--- src/rtl/ddr3_partial_write_ctrl.sv ---
`default_nettype none
// =====================================================================
// Module : ddr3_partial_write_ctrl
// Single-job ACT -> WRITE -> PRE scheduler with partial-write controls.
// Option : DDR3_PWC_READBACK_EN adds an ACT -> READ -> PRE verify pass.
// Rev    : 1.0  initial release
// =====================================================================
module ddr3_partial_write_ctrl #(
   parameter int T_RCD = 3,
   parameter int T_RAS = 6,
   parameter int T_WR  = 8,
   parameter int T_RP  = 3,
   parameter int CNT_W = 4
) (
   input  logic         clk_i,
   input  logic         rst_ni,
   input  logic         req_valid_i,
   output logic         req_ready_o,
   input  logic [2:0]   req_bank_i,
   input  logic [14:0]  req_row_i,
   input  logic [9:0]   req_col_i,
   input  logic [127:0] req_data_i,
   input  logic [15:0]  req_mask_i,
   input  logic [2:0]   req_cycles_i,
   output logic         busy_o,
   output logic         done_o,
   output logic [3:0]   seq_command_o,
   output logic [14:0]  seq_address_o,
   output logic [2:0]   seq_bank_o,
   output logic         seq_cke_o,
   output logic [127:0] seq_wrdata_o,
   output logic [15:0]  seq_wrdata_mask_o,
   input  logic         seq_accept_i,
   output logic         pw_en_o,
   output logic [2:0]   pw_cycles_o
`ifdef DDR3_PWC_READBACK_EN
   ,
   input  logic [127:0] seq_rddata_i,
   input  logic         seq_rddata_valid_i,
   output logic         rb_mismatch_o
`endif
);

   localparam logic [3:0] CMD_NOP   = 4'b0111;
   localparam logic [3:0] CMD_ACT   = 4'b0011;
   localparam logic [3:0] CMD_WRITE = 4'b0100;
   localparam logic [3:0] CMD_READ  = 4'b0101;
   localparam logic [3:0] CMD_PRE   = 4'b0010;

   localparam logic [CNT_W-1:0] CNT_ONE = CNT_W'(1);
   localparam logic [CNT_W-1:0] RCD_LD  = CNT_W'(T_RCD - 1);
   localparam logic [CNT_W-1:0] RAS_LD  = CNT_W'(T_RAS - 1);
   localparam logic [CNT_W-1:0] WR_LD   = CNT_W'(T_WR - 1);
   localparam logic [CNT_W-1:0] RP_LD   = CNT_W'(T_RP - 1);

   typedef enum logic [3:0] {
      S_IDLE, S_ACT, S_W_RCD, S_WR, S_W_WR, S_PRE, S_W_RP, S_DONE, S_RD, S_W_DATA
   } state_t;

   state_t           state_q, state_d;
   logic [CNT_W-1:0] tmr_q, tmr_d;
   logic [CNT_W-1:0] ras_q, ras_d;
   logic             cke_q, cke_d;
   logic             rdy_en_q, rdy_en_d;
   logic [2:0]       bank_q, bank_d;
   logic [14:0]      row_q, row_d;
   logic [9:0]       col_q, col_d;
   logic [127:0]     data_q, data_d;
   logic [15:0]      mask_q, mask_d;
   logic [2:0]       cycles_q, cycles_d;
`ifdef DDR3_PWC_READBACK_EN
   logic             rb_phase_q, rb_phase_d;
   logic             rb_mis_q, rb_mis_d;
   logic             rb_diff;

   // Only bytes that were actually written (unmasked, inside the first N beats) take part.
   always_comb begin
      rb_diff = 1'b0;
      for (int i = 0; i < 16; i++) begin
         if (!mask_q[i] && (cycles_q == 3'd0 || i < 2 * int'(cycles_q)) &&
             seq_rddata_i[8*i +: 8] != data_q[8*i +: 8])
            rb_diff = 1'b1;
      end
   end

   assign rb_mismatch_o = rb_mis_q;
`endif

   always_comb begin
      state_d       = state_q;
      tmr_d         = tmr_q;
      ras_d         = (ras_q != '0) ? ras_q - CNT_ONE : ras_q;
      cke_d         = 1'b1;
      rdy_en_d      = cke_q;
      bank_d        = bank_q;
      row_d         = row_q;
      col_d         = col_q;
      data_d        = data_q;
      mask_d        = mask_q;
      cycles_d      = cycles_q;
      seq_command_o = CMD_NOP;
      seq_address_o = '0;
      seq_bank_o    = '0;
      pw_en_o       = 1'b0;
      pw_cycles_o   = '0;
      done_o        = 1'b0;
      req_ready_o   = (state_q == S_IDLE) && rdy_en_q;
`ifdef DDR3_PWC_READBACK_EN
      rb_phase_d    = rb_phase_q;
      rb_mis_d      = seq_rddata_valid_i ? rb_diff : rb_mis_q;
`endif

      case (state_q)
         S_IDLE: begin
            if (req_valid_i && req_ready_o) begin
               bank_d   = req_bank_i;
               row_d    = req_row_i;
               col_d    = req_col_i;
               data_d   = req_data_i;
               mask_d   = req_mask_i;
               cycles_d = req_cycles_i;
               state_d  = S_ACT;
`ifdef DDR3_PWC_READBACK_EN
               rb_phase_d = 1'b0;
               rb_mis_d   = 1'b0;
`endif
            end
         end
         S_ACT: begin
            seq_command_o = CMD_ACT;
            seq_address_o = row_q;
            seq_bank_o    = bank_q;
            if (seq_accept_i) begin
               tmr_d   = RCD_LD;
               ras_d   = RAS_LD;
               state_d = S_W_RCD;
            end
         end
         S_W_RCD: begin
            if (tmr_q <= CNT_ONE) begin
`ifdef DDR3_PWC_READBACK_EN
               state_d = rb_phase_q ? S_RD : S_WR;
`else
               state_d = S_WR;
`endif
            end else begin
               tmr_d = tmr_q - CNT_ONE;
            end
         end
         S_WR: begin
            seq_command_o = CMD_WRITE;
            seq_address_o = {4'b0, 1'b0, col_q};
            seq_bank_o    = bank_q;
            pw_en_o       = (cycles_q != 3'd0);
            pw_cycles_o   = cycles_q;
            if (seq_accept_i) begin
               tmr_d   = WR_LD;
               state_d = S_W_WR;
            end
         end
         S_W_WR: begin
            pw_en_o     = (cycles_q != 3'd0);
            pw_cycles_o = cycles_q;
            if (tmr_q > CNT_ONE) tmr_d = tmr_q - CNT_ONE;
            // Precharge needs both write recovery and the row-active minimum.
            if (tmr_q <= CNT_ONE && ras_q <= CNT_ONE) state_d = S_PRE;
         end
         S_PRE: begin
            seq_command_o = CMD_PRE;
            seq_bank_o    = bank_q;
            if (seq_accept_i) begin
               tmr_d   = RP_LD;
               state_d = S_W_RP;
            end
         end
         S_W_RP: begin
            if (tmr_q <= CNT_ONE) begin
`ifdef DDR3_PWC_READBACK_EN
               if (!rb_phase_q) begin
                  rb_phase_d = 1'b1;
                  state_d    = S_ACT;
               end else begin
                  state_d = S_DONE;
               end
`else
               state_d = S_DONE;
`endif
            end else begin
               tmr_d = tmr_q - CNT_ONE;
            end
         end
         S_DONE: begin
            done_o  = 1'b1;
            state_d = S_IDLE;
         end
`ifdef DDR3_PWC_READBACK_EN
         S_RD: begin
            seq_command_o = CMD_READ;
            seq_address_o = {4'b0, 1'b0, col_q};
            seq_bank_o    = bank_q;
            if (seq_accept_i) begin
               tmr_d   = WR_LD;
               state_d = S_W_DATA;
            end
         end
         S_W_DATA: begin
            if (tmr_q > CNT_ONE) tmr_d = tmr_q - CNT_ONE;
            if (tmr_q <= CNT_ONE && ras_q <= CNT_ONE) state_d = S_PRE;
         end
`endif
         default: state_d = S_IDLE;
      endcase
   end

   always_ff @(posedge clk_i or negedge rst_ni) begin
      if (!rst_ni) begin
         state_q  <= S_IDLE;
         tmr_q    <= '0;
         ras_q    <= '0;
         cke_q    <= 1'b0;
         rdy_en_q <= 1'b0;
         bank_q   <= '0;
         row_q    <= '0;
         col_q    <= '0;
         data_q   <= '0;
         mask_q   <= 16'hFFFF;
         cycles_q <= '0;
`ifdef DDR3_PWC_READBACK_EN
         rb_phase_q <= 1'b0;
         rb_mis_q   <= 1'b0;
`endif
      end else begin
         state_q  <= state_d;
         tmr_q    <= tmr_d;
         ras_q    <= ras_d;
         cke_q    <= cke_d;
         rdy_en_q <= rdy_en_d;
         bank_q   <= bank_d;
         row_q    <= row_d;
         col_q    <= col_d;
         data_q   <= data_d;
         mask_q   <= mask_d;
         cycles_q <= cycles_d;
`ifdef DDR3_PWC_READBACK_EN
         rb_phase_q <= rb_phase_d;
         rb_mis_q   <= rb_mis_d;
`endif
      end
   end

   assign busy_o            = (state_q != S_IDLE);
   assign seq_cke_o         = cke_q;
   assign seq_wrdata_o      = data_q;
   assign seq_wrdata_mask_o = mask_q;

endmodule
`default_nettype wire

--- config.mk ---
export PLATFORM = asap7
export DESIGN_NAME = ddr3_partial_write_ctrl
export DESIGN_NICKNAME = d
export VERILOG_FILES = /design/src/rtl/ddr3_partial_write_ctrl.sv
export SDC_FILE = /design/constraint.sdc
export NUM_CORES = 1
export LEC_CHECK = 0
export ABC_AREA = 1
export BUFFER_PORTS_ARGS = -buffer_cell BUFx3_ASAP7_75t_R
export CAP_MARGIN = 20
export CORE_MARGIN = 1.5
export CORE_UTILIZATION = 55
export CORNER = BC
export DETAILED_ROUTE_END_ITERATION = 8
export GPL_ROUTABILITY_DRIVEN = 0
export PLACE_DENSITY = 0.87
export REMOVE_ABC_BUFFERS = 1
export SYNTH_ARGS = -nofsm -noshare
export SYNTH_HDL_FRONTEND = slang
export SYNTH_SLANG_ARGS = --single-unit
--- constraint.sdc ---
# times in ps, capacitances in fF
create_clock -name clk_i -period 360 [get_ports clk_i]
set_input_delay 0 -clock clk_i [delete_from_list [all_inputs] [get_ports clk_i]]
set_output_delay 0 -clock clk_i [all_outputs]
set_load 5 [all_outputs]
==> results.cfg, run 1 <==
[outcome]
status = did not finish
haltStage = global routing
error_line = [ERROR DPL-0033] detailed placement checks failed during check placement.

[place]
port_buffers = 351
place_hpwl_mm = 2.42
place_area_sq_um = 163
place_ws_ps = 110

[synthesis]
ys_seq_area_frac = 0.570
postSynthCellCount = 873
syn_area_per_cell_sq_um = 0.143
yosys_warnings = 1
yosys.cell_types.count = 28
synth_area_sq_um = 125
ys_ff_latch = 188

[die]
ioPinCount = 353
start_util = 0.560
rows = 55
die_h_um = 18.1
dieWidth_um = 18.1

[clock_network]
cts_max_path_buffers = 2
htree_levels = 4
numCtsBuffers = 17
post-cts-setup-buffer-count = 0
clock_sinks = 188
root_buffer = BUFx4

[global_routing]
grt_max_degree = 110
==> through the flow <==
stage          hold WS [ps]  std cells   util
2_1_floorplan         -25.8        998      -
3_3_place_gp           15.6       1470  0.732
3_5_place_dp           15.6       1470  0.732
4_1_cts               -43.5       1804  0.861
==> synth_stat cells (all sizes together) <==
library cell / count / share of area
OA21: 9 / 0.0074
DFFASRHQN: 188 / 0.57
OA211: 1 / 0.00093
BUF: 63 / 0.041
TIEHI: 1 / 0.00035
AOI211: 1 / 0.0014
TIELO: 1 / 0.00035
NAND2: 19 / 0.014
OAI21: 2 / 0.0019
AOI21: 7 / 0.0065
INV: 186 / 0.065
NOR2: 21 / 0.016
AO32: 10 / 0.0093
OR2: 1 / 0.00070
NAND3: 4 / 0.0051
XOR2: 1 / 0.0013
NOR3: 2 / 0.0026
AND3: 172 / 0.12
AND2: 10 / 0.0070
AO21: 174 / 0.13
==> timing repair <==
| item | in CTS |
|---|---|
| endpoints found under the hold margin | 267 |
| hold buffers | 302 |
| endpoints found under the setup margin | 0 |
| gates resized for setup | 0 |
==> kinds of logic after synthesis <==
| family | synth area share |
|---|---|
| buffers and inverters | 0.106 |
| and+or+nand+nor | 0.166 |
| AOI/OAI and AO/OA | 0.156 |
| DFF | 0.570 |
| other | 0.000700 |
| xor gates and xnor gates | 0.00128 |
==> inputs of run 2 (changes only) <==
- CORE_UTILIZATION: 55 -> 40
- PLACE_DENSITY: 0.87 -> not set
- PLACE_DENSITY_LB_ADDON: not set -> 0.15
==> results.cfg, run 2 <==
[timing]
worst_slack_ps = 20.8
hold_viol_final = 23
period_needed_ps = 339
rsz0062_at_grt = false
clock_skew_ps = 4.96
timing.hold.ws_ps = -41.3
fmax_mhz = 2950
fin_crit_sh = 0.942
slew_headroom = 0.207
drv_slew = 0
tightest_slew_ps = 254
setup_viol = 0

[clock_network]
clock_sinks = 188
cts_max_path_buffers = 2
clkTransAtPathRegs_ps = 14
root_buffer = BUFx4
numCtsBuffers = 17
post-cts-setup-buffer-count = 0
clk_latency_ps = 65
htree_levels = 4
cts_tree = done

[global_routing]
grt_max_degree = 86
grt_pass1_wl_mm = 5.63
grt-ovfl-total = 0
grt_usage = 0.103
grt_pass1_vias = 10600

[layout]
largest_reg_flops = 128
final_area_sq_um = 219
antenna_cells = 0
nFillCells = 1532
final_common_cell = BUFx2
finish.utilization = 0.706
layout_common_cells = BUFx2 (678), BUFx3 (358), TIEHIx1 (189)
final_nets = 2237
syn_to_final_growth_pct = 75.1
multi_input_area_sq_um = 40.3
drive_above_1_share = 0.558
regArea_sq_um = 71.3

[place]
place_area_sq_um = 164
place_ws_ps = 77.0
port_buffers = 351
place_hpwl_mm = 2.46

[synthesis]
synth_comb_area_leader = simple AND/OR/NAND/NOR gates
synthTopCellsByArea = DFFASRHQNx1 (57%), AND3x1 (12%), AO21x1 (8.3%)
synth_commonest_cells = DFFASRHQNx1 (188), INVx1 (184), AND3x1 (172)
postSynthCellCount = 873
ys_ff_latch = 188
yosys_warnings = 1
synthAdderAreaFrac = 0
synth_top_area_cell = DFFASRHQNx1
synth_compound_area_frac = 0.156
synthMostInstantiatedCell = DFFASRHQNx1
ys_seq_area_frac = 0.570
synth_area_sq_um = 125
yosys.cell_types.count = 28
ys.flop_type = DFFASRHQNx1
synth_top_area_frac = 0.570
syn_area_per_cell_sq_um = 0.143
synth_xor_area_frac = 0.00128
async_flop_share = 1.00
synth-simple-area-share = 0.166

[routing]
first_pass_iters = 4
post_drt_wl_per_cell_um = 1.87
wl_mm = 4.11
drcViolationCount = 0
postRouteAntennaNets = 0
dr_wl_m3_mm = 2.04
wl_m2_mm = 1.26
wl_m4_um = 559
drtIter0Drc = 325
via_per_inst = 5.93
vias = 13100

[min_path]
holdCritStartpoint = req_data_i[26]
worstHoldPathType = input port to flip-flop

[worst_setup_path]
r2r_slack_ps = 21
startpoint = state_q[0]
worstPathArrival_ps = 388
r2r_cells = 8
crit_fanout = 71
criticalPathCategory = flip-flop to flip-flop
r2r_end = seq_wrdata_o[77]
end_kind = flip-flop
endpoint = seq_wrdata_o[77]
r2r-start = state_q[0]
start_kind = flip-flop
critPathRequiredTime_ps = 409

[power_and_ir_drop]
p_leak_uw = 0.116
switching_power_uw = 1940
finalPower_uw = 4970
power.share.clock = 0.127
p_sw_frac = 0.390
internal-power_uw = 3030
vdd_drop_max_mv = 5.61
p_seq_frac = 0.303
power_density_nw_per_um2 = 22700
comb_power_share = 0.570

[die]
rows = 65
ioPinCount = 353
die_area_sq_um = 427
dieWidth_um = 20.7
start_util = 0.403
die_h_um = 20.7
floorplan.core_area_sq_um = 310

[flow_run]
drv_cap = 0

[outcome]
status = finished, violations left
failed_checks = hold timing
## run 2: cell counts after synthesis
No cell type changed its count.
## run 2: metrics by stage
step           TNS, ps  cells
3_3_place_gp         0   1493
2_1_floorplan   -39817    998
6_report             0   2200
3_5_place_dp         0   1493
4_1_cts              0   1832
5_1_grt              0   2200
## run 2: what timing repair did
action,CTS,global route
hold buffers,308,368
hold endpoints to repair,248,117
gates resized for setup,0,0
## run 2: cell type report
| type | instances | area share |
|---|---|---|
| clock buffers | 21 | 0.0179 |
| clock inverters | 10 | 0.00533 |
| inverters | 186 | 0.0374 |
| multi-input cells | 434 | 0.184 |
| flip-flops and latches | 188 | 0.326 |
| well taps | 130 | 0.0173 |
| tie cells | 190 | 0.0380 |
| repair buffers | 1041 | 0.374 |
## run 2: kinds of logic after synthesis
group / Yosys count
buffers and inverters: 249
AO/OA/AOI/OAI: 204
AND/OR/NAND/NOR: 229
flip-flops: 188
other: 2
XOR/XNOR: 1
## run 2: worst min-delay path by stage
stage	cells after the start	slack (ps)	endpoint
CTS	3	-46	seq_wrdata_o[123]
finish	3	-41	seq_wrdata_o[26]
global placement	2	16	cycles_q[2]
detailed placement	2	16	cycles_q[0]
floorplan	0	-26	seq_wrdata_mask_o[0]
global route	3	-44	seq_wrdata_o[12]
## run 2: worst max-delay path, cell delays in order, from the launching register on
cell and delay [ps]:
DFFASRHQNx1 63, INVx2 23, NOR2x2 14, INVx3 9, NOR2x2 26, NAND2x2 48, BUFx24 35, AO21x2 32
BUFx2 14
## run 2: per-layer routing
layer  vias to the layer above  global-route usage  part of all wire
M7                           -                   0                 0
M6                           0                   0                 0
M5                           0              0.0504             0.059
M4                         254              0.0579              0.14
M3                        1013               0.197              0.50
M2                        6825               0.207              0.31
M1                        4962                   -                 -
## run 2: power groups by stage
stage                     sequential [uW]  combinational, uW  clock [uW]
final                                1510               2830         631
after CTS                            1500               2520         638
after detailed placement             1520               2280           0
after floorplan                      1500               1510           0
after global routing                 1520               2930         656
after global placement               1510               2280           0
Power figures use the tool's default switching activity.
==> inputs of run 3 (changes only) <==
- BUFFER_PORTS_ARGS: -buffer_cell BUFx3_ASAP7_75t_R -> not set
- DONT_BUFFER_PORTS: not set -> 1
- REMOVE_ABC_BUFFERS: 1 -> not set
==> results.cfg, run 3 (synthesized netlist as in run 2, its figures left out) <==
[timing]
tightest_slew_ps = 233
fin_crit_sh = 0.923
period_needed_ps = 332
timing.hold.ws_ps = -51.6
fmax_mhz = 3010
drv_slew = 0
setup_viol = 0
worst_slack_ps = 27.8
clock_skew_ps = 4.63
rsz0062_at_grt = false
fin_setup_tns_ps = 0
slew_headroom = 0.272
hold_viol_final = 186

[layout]
regArea_sq_um = 71.3
final_nets = 1730
drive_above_1_share = 0.415
nFillCells = 1660
largest_reg_flops = 128
final_common_cell = BUFx2
multi_input_area_sq_um = 40.3
final_area_sq_um = 176
antenna_cells = 0
layout_common_cells = BUFx2 (522), TIEHIx1 (189), DFFASRHQNx1 (188)
syn_to_final_growth_pct = 41.2

[die]
start_util = 0.403
rows = 65
die_area_sq_um = 427
dieWidth_um = 20.7
floorplan.core_area_sq_um = 310
die_h_um = 20.7
ioPinCount = 353

[power_and_ir_drop]
switching_power_uw = 1780
internal-power_uw = 2550
vdd_drop_max_mv = 5.75
p_sw_frac = 0.411
comb_power_share = 0.506
power_density_nw_per_um2 = 24500
p_seq_frac = 0.346
p_leak_uw = 0.0852
power.share.clock = 0.147
finalPower_uw = 4330

[routing]
vias = 10800
wl_mm = 3.53
drtIter0Drc = 301
via_per_inst = 6.36
postRouteAntennaNets = 0
first_pass_iters = 4
post_drt_wl_per_cell_um = 2.09
drcViolationCount = 0

[worst_setup_path]
end_kind = flip-flop
start_kind = flip-flop
criticalPathCategory = flip-flop to flip-flop
crit_fanout = 70
critPathRequiredTime_ps = 408
worstPathArrival_ps = 380

[clock_network]
clkTransAtPathRegs_ps = 14
cts_tree = done
cts_max_path_buffers = 2
clk_latency_ps = 64
numCtsBuffers = 17
htree_levels = 4
root_buffer = BUFx4
clock_sinks = 188

[global_routing]
grt_use_m2 = 0.186
grt_use_m4 = 0.0548
grt_pass1_wl_mm = 4.96
grt_max_degree = 172
grt_pass1_vias = 8749
busiest_layer = M2
grt_usage = 0.0912
grt-ovfl-total = 0
gr-usage-m3 = 0.165

[place]
place_ws_ps = 94.4
place_area_sq_um = 133
port_buffers = 0
place_hpwl_mm = 2.18

[min_path]
worstHoldPathType = input port to flip-flop

[outcome]
failed_checks = hold timing
status = finished, violations left

[flow_run]
drv_cap = 0
## run 3: area by class of cell
type / instances / area share
sequential: 188 / 0.404
multi-input combinational: 434 / 0.228
timing repair buffer: 534 / 0.224
tie: 190 / 0.0471
inverter: 186 / 0.0463
clock buffer: 24 / 0.0243
tap: 130 / 0.0215
clock inverter: 8 / 0.00405
## run 3: repair_timing
item / in CTS / in global routing
hold endpoints to repair: 374 / 186
hold buffers: 236 / 285
setup buffers: 0 / 0
## run 3: through the flow
| step | hold slack, ps | util | cells |
|---|---|---|---|
| 6_report | -51.6 | 0.569 | 1694 |
| 3_5_place_dp | -9.05 | 0.430 | 1141 |
| 2_1_floorplan | -25.8 | - | 1061 |
| 4_1_cts | -56.3 | 0.502 | 1409 |
| 3_3_place_gp | -9.03 | 0.430 | 1141 |
| 5_1_grt | -55.6 | 0.569 | 1694 |
## run 3: per-layer routing
layer  wire, um  up-vias
M1            -     3949
M2         1130     5731
M3         1670      878
M4          502      220
M5          225        2
M6            0        0
M7            0        -
## run 3: worst paths after layout
check,startpoint,end,slack [ps],depth (start not counted)
worst max-delay path,state_q[0],seq_wrdata_o[78],28,9
worst min-delay path,req_data_i[21],seq_wrdata_o[21],-52,2
worst max register to register,state_q[0],seq_wrdata_o[78],28,9
worst min register to register,ras_q[2],ras_q[2],44,1
max in group asynchronous,rst_ni,seq_wrdata_o[27],251,7
min in group asynchronous,rst_ni,seq_wrdata_o[48],14,6
## run 3: worst max-delay path, cell delays in order (launching register included)
cell         delay (ps)
DFFASRHQNx1          62
INVx2                20
NOR2x2               12
INVx3                11
NOR2x2               27
BUFx6f               26
AND3x1               39
BUFx2                14
AO21x1               11
BUFx2                13
## run 3: power groups by stage
| stage | Sequential, uW | Clock [uW] | Combinational, uW |
|---|---|---|---|
| 5_1_grt | 1520 | 667 | 2280 |
| 4_1_cts | 1500 | 647 | 1910 |
| 3_5_place_dp | 1510 | 0 | 1670 |
| 3_3_place_gp | 1510 | 0 | 1670 |
| 2_1_floorplan | 1490 | 0 | 1560 |
| 6_report | 1500 | 637 | 2190 |
==> inputs of run 4 (changes only) <==
- clock period: 360 -> 330 ps (I/O delays scaled with it)
==> results.cfg, run 4 (synthesized netlist as in run 2, its figures left out) <==
[outcome]
status = finished, violations left
failed_checks = hold timing

[place]
place_ws_ps = 91.4
place_hpwl_mm = 2.12
port_buffers = 0
place_area_sq_um = 133

[power_and_ir_drop]
vdd_drop_max_mv = 5.80
p_leak_uw = 0.0865
finalPower_uw = 4810
power_density_nw_per_um2 = 27100

[worst_setup_path]
max_stage_delay_ps = 55
cp.depth = 10
end_kind = flip-flop
crit_fanout = 63
criticalPathCategory = flip-flop to flip-flop
crit_family = buffers and inverters
r2r_slack_ps = 46
cp_slowest_cell = DFFASRHQNx1
cp.buffers_inverters = 6
critPathRequiredTime_ps = 381
crit_path_cell_trace = INVx2 > NOR2x2 > INVx3 > NOR2x2 > BUFx24 > BUFx16f > AND3x1 > BUFx2 > AO21x1 > BUFx2
r2r_end = seq_wrdata_o[94]
r2r_cells = 10
start_kind = flip-flop
worstPathArrival_ps = 335
r2r-start = state_q[0]

[layout]
final_nets = 1731
syn_to_final_growth_pct = 42.2
final_common_cell = BUFx2
antenna_cells = 0
drive_above_1_share = 0.415
layout_common_cells = BUFx2 (518), TIEHIx1 (189), DFFASRHQNx1 (188)
final_area_sq_um = 178
largest_reg_flops = 128

[timing]
period_needed_ps = 284
fin_crit_sh = 0.862
slew_headroom = 0.148
timing.hold.ws_ps = -52.3
worst_slack_ps = 45.7
setup_viol = 0
tightest_slew_ps = 273
hold_viol_final = 189
fmax_mhz = 3520
rsz0062_at_grt = false
drv_slew = 0
fin_setup_tns_ps = 0
clock_skew_ps = 4.52

[die]
rows = 65
die_area_sq_um = 427
floorplan.core_area_sq_um = 310
ioPinCount = 353
dieWidth_um = 20.7
start_util = 0.403
die_h_um = 20.7

[min_path]
worstHoldPathType = input port to flip-flop
min_path_cells = 2
hold_path_end = seq_wrdata_o[2]
holdCritStartpoint = req_data_i[2]

[clock_network]
clock_sinks = 188
root_buffer = BUFx4
numCtsBuffers = 17
cts_max_path_buffers = 2
clkTransAtPathRegs_ps = 15
cts_tree = done
htree_levels = 4
clk_latency_ps = 64

[routing]
drcViolationCount = 0
first_pass_iters = 4
post_drt_wl_per_cell_um = 2.06
via_per_inst = 6.39
wl_mm = 3.50
drtIter0Drc = 254
vias = 10800
postRouteAntennaNets = 0

[global_routing]
grt_usage = 0.0881
busiest_layer = M2
grt_use_m2 = 0.179
gr-usage-m3 = 0.160
grt_pass1_vias = 8429
grt_max_degree = 172
grt-ovfl-total = 0
grt_use_m4 = 0.0563
grt_pass1_wl_mm = 4.78

[flow_run]
drv_cap = 0
==> run 4: worst reg2reg max path, delay by kind of cell, from the launching register on <==
| family | cells | stage delay [ps] |
|---|---|---|
| and+or+nand+nor | 3 | 96 |
| AOI/OAI and AO/OA | 1 | 11 |
| buffers and inverters | 6 | 109 |
| DFF | 1 | 55 |
==> run 4: repair_timing <==
action                                 in CTS  in global routing
setup buffers                               0                  6
hold buffers                              235                285
endpoints found under the hold margin     374                188
setup endpoints to repair                   0                 61
==> run 4: power breakdown <==
part	internal, uW	switching, uW	total [uW]
Sequential	1470	163	1630
Clock	419	337	756
Combinational	965	1450	2420
Total	2860	1950	4810
==> run 4: layer usage <==
layer,wire length [um],vias up
M6,0,0
M7,0,-
M1,-,3951
M3,1670,899
M2,1110,5731
M4,499,243
M5,216,2
==> run 4: layout make-up <==
cell class / count / area [sq um]
inverters: 186 / 8.18
clock inverters: 8 / 0.816
multi-input cells: 434 / 40.3
tie cells: 190 / 8.31
repair buffers: 535 / 40.3
clock buffers: 24 / 4.77
fillers: 1621 / 132
flip-flops and latches: 188 / 71.3
well taps: 130 / 3.79
==> run 4: per-stage QoR <==
step / util / std cells
2_1_floorplan: - / 1061
3_3_place_gp: 0.429 / 1135
3_5_place_dp: 0.429 / 1135
4_1_cts: 0.503 / 1402
5_1_grt: 0.573 / 1695
6_report: 0.573 / 1695
==> run 4: worst max-delay path by stage <==
stage                     from                to  slack [ps]
floorplan           state_q[0]  seq_wrdata_o[66]         130
global placement    state_q[0]  seq_wrdata_o[79]          91
detailed placement  state_q[0]   seq_wrdata_o[2]          91
CTS                 state_q[0]  seq_wrdata_o[63]          62
global route        state_q[0]  seq_wrdata_o[94]          37
finish              state_q[0]  seq_wrdata_o[94]          46
